[src/rtl/bin2bcd_display_feed_if.sv]
// Input handshake and display-side result bundle for the binary-to-BCD feed.
// The master drives values in; the slave converts them and drives the results out.
interface bin2bcd_display_feed_if #(
  parameter int unsigned WIDTH  = 32,
  parameter int unsigned DIGITS = 10
);
  logic [WIDTH-1:0]    in_data;
  logic                in_valid;
  logic                in_ready;
  logic [4*DIGITS-1:0] bcd_o;
  logic [DIGITS-1:0]   blank_o;
  logic                done_o;

  modport master (
    output in_data, in_valid,
    input  in_ready, bcd_o, blank_o, done_o
  );

  modport slave (
    input  in_data, in_valid,
    output in_ready, bcd_o, blank_o, done_o
  );
endinterface

[src/rtl/bin2bcd_display_feed.sv]
// Sequential double-dabble converter feeding a multiplexed 7-segment scanner.
// bcd_o/blank_o are held between conversions and only change on LATCH or reset.
module bin2bcd_display_feed #(
  parameter int unsigned WIDTH  = 32,
  parameter int unsigned DIGITS = 10
) (
  input logic                   clk,
  input logic                   rst,
  bin2bcd_display_feed_if.slave bus
);

  localparam int unsigned CntW = $clog2(WIDTH + 1);

  typedef enum logic [1:0] {StIdle, StShift, StLatch} state_e;

  state_e              state_q, state_d;
  logic [CntW-1:0]     cnt_q, cnt_d;
  logic [WIDTH-1:0]    bin_q, bin_d;
  logic [4*DIGITS-1:0] scratch_q, scratch_d;
  logic [4*DIGITS-1:0] bcd_q, bcd_d;
  logic [DIGITS-1:0]   blank_q, blank_d;
  logic                done_q, done_d;

  logic [4*DIGITS-1:0] corr;
  logic [DIGITS-1:0]   blank_calc;
  logic                upper_zero;

  // Add-3 correction on every digit >= 5; the result stays within 4 bits.
  always_comb begin
    corr = scratch_q;
    for (int i = 0; i < int'(DIGITS); i++) begin
      if (scratch_q[4*i +: 4] >= 4'd5) begin
        corr[4*i +: 4] = scratch_q[4*i +: 4] + 4'd3;
      end
    end
  end

  // Blank a digit when it and every more-significant digit are zero; digit 0 always shows.
  always_comb begin
    blank_calc    = '0;
    upper_zero    = 1'b1;
    for (int i = int'(DIGITS) - 1; i >= 1; i--) begin
      upper_zero    = upper_zero & (scratch_q[4*i +: 4] == 4'd0);
      blank_calc[i] = upper_zero;
    end
  end

  always_comb begin
    state_d   = state_q;
    cnt_d     = cnt_q;
    bin_d     = bin_q;
    scratch_d = scratch_q;
    bcd_d     = bcd_q;
    blank_d   = blank_q;
    done_d    = 1'b0;
    unique case (state_q)
      StIdle: begin
        if (bus.in_valid) begin
          bin_d     = bus.in_data;
          scratch_d = '0;
          cnt_d     = '0;
          state_d   = StShift;
        end
      end
      StShift: begin
        {scratch_d, bin_d} = {corr, bin_q} << 1;
        cnt_d              = cnt_q + 1'b1;
        if (cnt_q == CntW'(WIDTH - 1)) begin
          state_d = StLatch;
        end
      end
      StLatch: begin
        bcd_d   = scratch_q;
        blank_d = blank_calc;
        done_d  = 1'b1;
        state_d = StIdle;
      end
      default: state_d = StIdle;
    endcase
  end

  always_ff @(posedge clk) begin
    if (rst) begin
      state_q   <= StIdle;
      cnt_q     <= '0;
      bin_q     <= '0;
      scratch_q <= '0;
      bcd_q     <= '0;
      blank_q   <= {{(DIGITS-1){1'b1}}, 1'b0};
      done_q    <= 1'b0;
    end else begin
      state_q   <= state_d;
      cnt_q     <= cnt_d;
      bin_q     <= bin_d;
      scratch_q <= scratch_d;
      bcd_q     <= bcd_d;
      blank_q   <= blank_d;
      done_q    <= done_d;
    end
  end

  assign bus.in_ready = (state_q == StIdle);
  assign bus.bcd_o    = bcd_q;
  assign bus.blank_o  = blank_q;
  assign bus.done_o   = done_q;

endmodule

[src/flat_wrapper.sv]
// flat-port wrapper written by rule: the top's interface ports become plain ports
module bin2bcd_display_feed_flat 
#(
  parameter int unsigned WIDTH  = 32,
  parameter int unsigned DIGITS = 10
)
  (clk, rst, bus_in_data, bus_in_valid, bus_in_ready, bus_bcd_o, bus_blank_o, bus_done_o);
  bin2bcd_display_feed_if #(.WIDTH(WIDTH), .DIGITS(DIGITS)) bus_i ();
  input logic clk;
  input logic rst;
  input wire logic [$bits(bus_i.in_data)-1:0] bus_in_data;
  input wire logic [$bits(bus_i.in_valid)-1:0] bus_in_valid;
  output wire logic [$bits(bus_i.in_ready)-1:0] bus_in_ready;
  output wire logic [$bits(bus_i.bcd_o)-1:0] bus_bcd_o;
  output wire logic [$bits(bus_i.blank_o)-1:0] bus_blank_o;
  output wire logic [$bits(bus_i.done_o)-1:0] bus_done_o;
  assign bus_i.in_data = bus_in_data;
  assign bus_i.in_valid = bus_in_valid;
  assign bus_in_ready = bus_i.in_ready;
  assign bus_bcd_o = bus_i.bcd_o;
  assign bus_blank_o = bus_i.blank_o;
  assign bus_done_o = bus_i.done_o;
  bin2bcd_display_feed #(.WIDTH(WIDTH), .DIGITS(DIGITS)) u_core (.clk(clk), .rst(rst), .bus(bus_i));
endmodule
[config.mk]
export PLATFORM = asap7
export DESIGN_NAME = bin2bcd_display_feed_flat
export DESIGN_NICKNAME = d
export VERILOG_FILES = /design/src/rtl/bin2bcd_display_feed_if.sv /design/src/rtl/bin2bcd_display_feed.sv /design/src/flat_wrapper.sv
export SDC_FILE = /design/constraint.sdc
export NUM_CORES = 1
export LEC_CHECK = 0
export ABC_AREA = 1
export BUFFER_PORTS_ARGS = -buffer_cell BUFx2_ASAP7_75t_R
export CAP_MARGIN = 20
export CORE_ASPECT_RATIO = 1.2
export CORE_MARGIN = 1
export CORE_UTILIZATION = 27
export CORNER = BC
export DETAILED_ROUTE_END_ITERATION = 16
export MAX_ROUTING_LAYER = M5
export PLACE_DENSITY = 0.46
export SLEW_MARGIN = 25
export SYNTH_ARGS = -nofsm -noshare
export SYNTH_HDL_FRONTEND = slang
export SYNTH_SLANG_ARGS = --single-unit
[constraint.sdc]
# times in ps, capacitances in fF
create_clock -name clk -period 170 [get_ports clk]
set_clock_uncertainty 10 [all_clocks]
set_input_delay 8.5 -clock clk [delete_from_list [all_inputs] [get_ports clk]]
set_output_delay 8.5 -clock clk [all_outputs]
set_load 1 [all_outputs]
==> results of run 1 <==
## layout make-up
class,instances,area (µm²),area share (%)
multi-input combinational,386,40.24,33.54
timing repair buffer,287,24.38,20.32
sequential,130,37.91,31.60
tap,144,4.199,3.500
clock buffer,23,5.263,4.387
clock inverter,9,1.137,0.9480
tie,1,0.04374,0.03646
inverter,151,6.794,5.664
## kinds of logic after synthesis
group | share of synthesized area (%)
compound gates | 27.96
buf+inv | 11.36
flops | 43.37
xor+xnor | 2.936
other cells | 0.05004
simple gates | 14.33
## through the flow
stage	total power [mW]	utilization (%)
6_report	2.971	37.72
5_1_grt	3.055	37.72
4_1_cts	2.966	36.58
3_5_place_dp	1.423	31.40
3_3_place_gp	1.424	31.40
2_1_floorplan	1.378	-
## cell usage in the layout (no fill, tap or decap), types with 2 or more instances in the layout
master and count:
AND2x4 10, NOR2x2 3, DFFHQNx1 130, AO21x1 73, NAND2x1 57, NAND3x1 2, INVx6 3, XOR2x2 16
OR2x2 2, NOR2x1 20, BUFx12f 6, OAI21x1 7, AOI21x1 2, AO32x1 23, BUFx3 35, INVx5 5
BUFx2 222, BUFx10 16, BUFx6f 23, BUFx24 4, AND2x2 30, OA21x2 84, OR3x1 10, INVx3 3
AO22x2 20, AO22x1 20, AND3x1 2, INVx1 146, BUFx4f 3
## where the power goes
part | leakage [nW] | switching, mW | internal, mW | total, mW
registers | 21.0 | 0.00805 | 1.18 | 1.19
logic | 56.2 | 0.119 | 0.182 | 0.301
clock network | 5.87 | 0.556 | 0.924 | 1.48
total | 83.0 | 0.682 | 2.29 | 2.97
## cell usage after synthesis
cell type	number
AO32x1	23
OA21x2	84
BUFx6f	6
INVx1	146
AOI21x1	2
XOR2x2	16
NAND2x1	57
OR3x1	10
OR4x1	1
OAI21x1	7
AO21x2	1
OA211x2	1
AND3x1	2
AND2x4	2
NAND3x1	2
BUFx2	14
AO22x2	19
AND2x2	38
BUFx4f	1
TIELOx1	1
BUFx3	14
INVx2	4
NAND2x2	1
NOR2x1	21
OR2x2	2
DFFHQNx1	130
NOR2x2	2
AO22x1	21
INVx3	1
AO21x1	73
## metal layers
metal,GRT usage (%),up-vias,wire (µm)
M1,-,2808,-
M2,14.71,3561,933
M3,11.36,210,934
M4,1.569,52,78
M5,1.707,0,43
M6,-,0,0
M7,-,-,0
## what timing repair did
| action | CTS | global route |
|---|---|---|
| gates resized for setup | 5 | 43 |
| hold endpoints to repair | 95 | 0 |
| pin swaps | 0 | 17 |
| setup buffers | 0 | 10 |
| hold buffers | 136 | 0 |
| cloned | 0 | 7 |
| setup endpoints to repair | 1 | 85 |
## registers in the layout, summed over array words and instances (netlist names)
register and cells:
u_core.bus.bcd_o 40, u_core.bin_q 32, u_core.scratch_q 40, u_core.cnt_q 6
u_core.bus.blank_o 9, u_core.bus.done_o 1, u_core.state_q 2
## worst min-delay path by stage
stage                               start                to  slack [ps]  cells after the start
after detailed placement   bus_in_data[9]   u_core.bin_q[9]          27                      3
final                        bus_in_valid   u_core.bin_q[0]           5                      6
after floorplan           bus_in_data[13]  u_core.bin_q[13]          15                      2
after global routing         bus_in_valid   u_core.bin_q[0]           5                      6
after CTS                    bus_in_valid   u_core.bin_q[0]           2                      6
after global placement    bus_in_data[20]  u_core.bin_q[20]          27                      3
## worst max-delay path: stages, from the launching register on
cell,delay (ps)
DFFHQNx1,43
INVx3,11
BUFx6f,13
NOR2x2,10
BUFx6f,18
BUFx12f,15
AND2x4,14
AO21x1,15
AO22x2,18
==> impl_metrics.env, run 1 <==
export IMPL_outcome="finished with violations"
export IMPL_failed_checks="setup timing"
export IMPL_design_area_um2=120.0
export IMPL_clock_latency_ps=64
export IMPL_r2r_start="u_core.state_q[1]"
export IMPL_mappedNetlistNets=737
export IMPL_hpwlAfterDp_um=1291
export IMPL_fill_cells=1592
export IMPL_core_area_um2=318.1
export IMPL_critical_path_class="reg -> reg"
export IMPL_start_util_pct=27.48
export IMPL_grt_usage_pct=7.800
export IMPL_cts_buffers=17
export IMPL_overflow=0
export IMPL_powerDensity_mw_per_mm2=24770
export IMPL_reg2reg_slack_ps=-4
export IMPL_rows=72
export IMPL_fin_crit_ps=174.3
export IMPL_cp_start_kind="flip-flop"
export IMPL_ir_drop_v=0.01159
export IMPL_ys_seq_elements=130
export IMPL_setup_viol=39
export IMPL_cts_buffer_depth=2
export IMPL_worstPathArrival_ps=222
export IMPL_wire_per_inst_um=1.760
export IMPL_grt_pass1_vias=6424
export IMPL_crit_start="u_core.state_q[1]"
export IMPL_tightestPinTransition_ps=52.06
export IMPL_wl_um=1990
export IMPL_top_level_ports=87
export IMPL_grt_pass1_wl_um=3134
export IMPL_pre_cts_ws_ps=-2.403
export IMPL_timing_hold_ws_ps=5.405
export IMPL_firstDrtPassIters=4
export IMPL_synth_seq_area_share_pct=43.37
export IMPL_fin_cells=1131
export IMPL_syn_avg_cell_area_um2=0.1245
export IMPL_p_leak_nw=83.04
export IMPL_finalCritPeriodShare_pct=102.5
export IMPL_tns_ps=-90.00
export IMPL_drive_gt1_share_pct=49.95
export IMPL_yosysTopAreaCell="DFFHQNx1"
export IMPL_drc=0
export IMPL_r2r_end="u_core.bin_q[26]"
export IMPL_reg2reg_depth=8
export IMPL_cts_tree="built"
export IMPL_viasPerCell=5.863
export IMPL_relSlewSlack_pct=83.73
export IMPL_nets=1009
export IMPL_synth_top_area_share_pct=43.37
export IMPL_die_area_um2=400.0
export IMPL_yosys_warnings=1
export IMPL_syn_area_um2=87.41
export IMPL_hold_viol=0
export IMPL_cp_required_ps=218
export IMPL_first_iter_violations=96
export IMPL_clk_pin_slew_worst_paths_ps=12
export IMPL_placed_cells=946
export IMPL_critical_path_endpoint_type="flip-flop"
export IMPL_grt_start_max_net_pins=21
export IMPL_postRouteAntennaNets=0
export IMPL_root_buffer="BUFx4"
export IMPL_fmax_mhz=5736
export IMPL_vias=6631
export IMPL_endpoint="u_core.bin_q[26]"
export IMPL_ys_types=30
export IMPL_maxCapViolations=0
export IMPL_yosys_top_cells_area="DFFHQNx1 43%, OA21x2 9.8%, AO21x1 7.3%"
export IMPL_clock_sinks=130
export IMPL_dpl_cell_area_um2=99.87
export IMPL_portBuffers=85
export IMPL_grt_setup_unrepaired="yes"
export IMPL_slew_violations=0
export IMPL_critPathMaxFanout=8
export IMPL_gp_congestion=0.5514
export IMPL_worst_slack_ps=-4.331
export IMPL_synthToLayoutAreaGrowth_pct=37.25
export IMPL_htreeDepth=4
export IMPL_die_w_um=18.42
export IMPL_hp_class="in -> reg"
export IMPL_die_y_um=21.71
export IMPL_insertedDiodeCount=0
export IMPL_syn_inst=702
(Power assumes the default switching activity.)
==> run 2: changes to the inputs <==
--- a/config.mk
+++ b/config.mk
@@ -10,11 +10,11 @@
 export CAP_MARGIN = 20
 export CORE_ASPECT_RATIO = 1.2
 export CORE_MARGIN = 1
-export CORE_UTILIZATION = 27
+export CORE_UTILIZATION = 45
 export CORNER = BC
 export DETAILED_ROUTE_END_ITERATION = 16
 export MAX_ROUTING_LAYER = M5
-export PLACE_DENSITY = 0.46
+export PLACE_DENSITY = 0.69
 export SLEW_MARGIN = 25
 export SYNTH_ARGS = -nofsm -noshare
 export SYNTH_HDL_FRONTEND = slang
==> impl_metrics.env, run 2 (same netlist as run 1, synthesis figures left out) <==
export IMPL_nets=974
export IMPL_reg2reg_slack_ps=-3
export IMPL_first_iter_violations=166
export IMPL_firstDrtPassIters=5
export IMPL_portBuffers=85
export IMPL_overflow=0
export IMPL_reg2reg_depth=6
export IMPL_pre_cts_ws_ps=0.6465
export IMPL_start_util_pct=45.55
export IMPL_insertedDiodeCount=0
export IMPL_final_common_cell="BUFx2"
export IMPL_rows=56
export IMPL_placed_cells=900
export IMPL_maxCapViolations=0
export IMPL_top_layer_used="M5"
export IMPL_hpwlAfterDp_um=1189
export IMPL_hold_path_depth=6
export IMPL_r2r_end="u_core.bin_q[24]"
export IMPL_cp_required_ps=216
export IMPL_wl_m4_um=132
export IMPL_worstPathArrival_ps=219
export IMPL_clk_pin_slew_worst_paths_ps=11
export IMPL_grt_pass1_vias=6516
export IMPL_min_to="u_core.bin_q[1]"
export IMPL_grt_setup_unrepaired="yes"
export IMPL_cts_buffers=17
export IMPL_setup_viol=7
export IMPL_r2r_start="u_core.state_q[1]"
export IMPL_cts_buffer_depth=2
export IMPL_outcome="finished with violations"
export IMPL_hp_start="bus_in_data[1]"
export IMPL_p_leak_nw=76.15
export IMPL_drive_gt1_share_pct=48.11
export IMPL_viasPerCell=6.203
export IMPL_root_buffer="BUFx4"
export IMPL_wire_per_inst_um=1.723
export IMPL_slew_violations=0
export IMPL_worst_slack_ps=-2.730
export IMPL_cp_start_kind="flip-flop"
export IMPL_die_area_um2=254.2
export IMPL_grt_start_max_net_pins=33
export IMPL_critPathMaxFanout=18
export IMPL_grt_pass1_wl_um=3012
export IMPL_fmax_mhz=5789
export IMPL_top_level_ports=87
export IMPL_final_cell_mix="218 x BUFx2, 146 x INVx1, 129 x DFFHQNx1"
export IMPL_clock_latency_ps=62
export IMPL_core_area_um2=191.9
export IMPL_htreeDepth=4
export IMPL_finalPower_mw=2.771
export IMPL_ir_drop_v=0.007915
export IMPL_die_w_um=14.72
export IMPL_routed_wl_m3_um=938
export IMPL_gp_congestion=0.5781
export IMPL_synthToLayoutAreaGrowth_pct=29.31
export IMPL_clock_sinks=130
export IMPL_hp_class="in -> reg"
export IMPL_tns_ps=-7.599
export IMPL_tightestPinTransition_ps=45.25
export IMPL_hold_viol=0
export IMPL_critical_path_endpoint_type="flip-flop"
export IMPL_fin_crit_ps=172.7
export IMPL_postRouteAntennaNets=0
export IMPL_cts_tree="built"
export IMPL_fill_cells=922
export IMPL_critical_path_class="reg -> reg"
export IMPL_fin_cells=1064
export IMPL_powerDensity_mw_per_mm2=24510
export IMPL_grt_usage_pct=11.73
export IMPL_drc=0
export IMPL_finalCritPeriodShare_pct=101.6
export IMPL_relSlewSlack_pct=85.86
export IMPL_die_y_um=17.27
export IMPL_wl_um=1833
export IMPL_failed_checks="setup timing"
export IMPL_m2Wirelength_um=717
export IMPL_vias=6600
==> run 2: changes by cell type in the layout (fill, tap and decap cells not counted), sizes merged <==
cell,previous run,this run
INV,159,157
BUF,310,279
CKINVDC,1,0
AND2,41,40
==> run 2: repair_timing <==
item                                    in CTS  in global routing
setup buffers                                0                  1
endpoints found under the setup margin       1                  3
gates resized for setup                      1                  8
hold endpoints to repair                    46                  0
hold buffers                               131                  0
cloned                                       0                  1
pin swaps                                    0                  3
==> run 2: worst max-delay path, cell delays in order (launching register included) <==
cell	delay, ps
DFFHQNx1	44
INVx3	12
NOR2x2	18
BUFx6f	22
AND2x2	19
AO21x1	16
AO22x2	19
==> run 2: area by class of cell <==
type / instances / area [µm²] / share of cell area, %
clock buffers: 26 / 5.045 / 4.463
clock inverters: 6 / 0.4374 / 0.3870
inverters: 151 / 6.721 / 5.947
multi-input cells: 385 / 39.66 / 35.09
flip-flops and latches: 130 / 37.92 / 33.55
well taps: 112 / 3.266 / 2.890
tie cells: 1 / 0.04374 / 0.03870
repair buffers: 253 / 19.93 / 17.63
==> run 2: where the power goes <==
part           internal, mW  switching (mW)
combinational         0.153           0.110
clock                 0.831           0.483
sequential             1.18         0.00914
total                  2.17           0.602
==> run 2: how the worst max path moves through the flow <==
stage	start	end	slack, ps
5_1_grt	u_core.state_q[1]	u_core.bin_q[24]	-2
4_1_cts	u_core.state_q[0]	bus_in_ready	0.5
6_report	u_core.state_q[1]	u_core.bin_q[24]	-3
2_1_floorplan	u_core.state_q[0]	u_core.bin_q[23]	6
3_3_place_gp	u_core.state_q[0]	u_core.bus.bcd_o[21]	3
3_5_place_dp	u_core.state_q[0]	u_core.bus.bcd_o[20]	0.6
==> run 2: routing by layer <==
layer  global-route usage, %  vias to the layer above
M4                     2.352                       57
M1                         -                     2737
M3                     18.80                      296
M2                     20.24                     3510
M6                         -                        0
M7                         -                        -
M5                     2.396                        0
==> run 2: metrics by stage <==
| step | util [%] | cell area (µm²) | hold slack (ps) |
|---|---|---|---|
| floorplan | - | 87.41 | 14.76 |
| global placement | 50.87 | 97.60 | 26.93 |
| detailed placement | 50.87 | 97.60 | 27.09 |
| CTS | 58.71 | 112.6 | 0.07516 |
| global route | 58.91 | 113.0 | 0.09680 |
| finish | 58.91 | 113.0 | 1.513 |
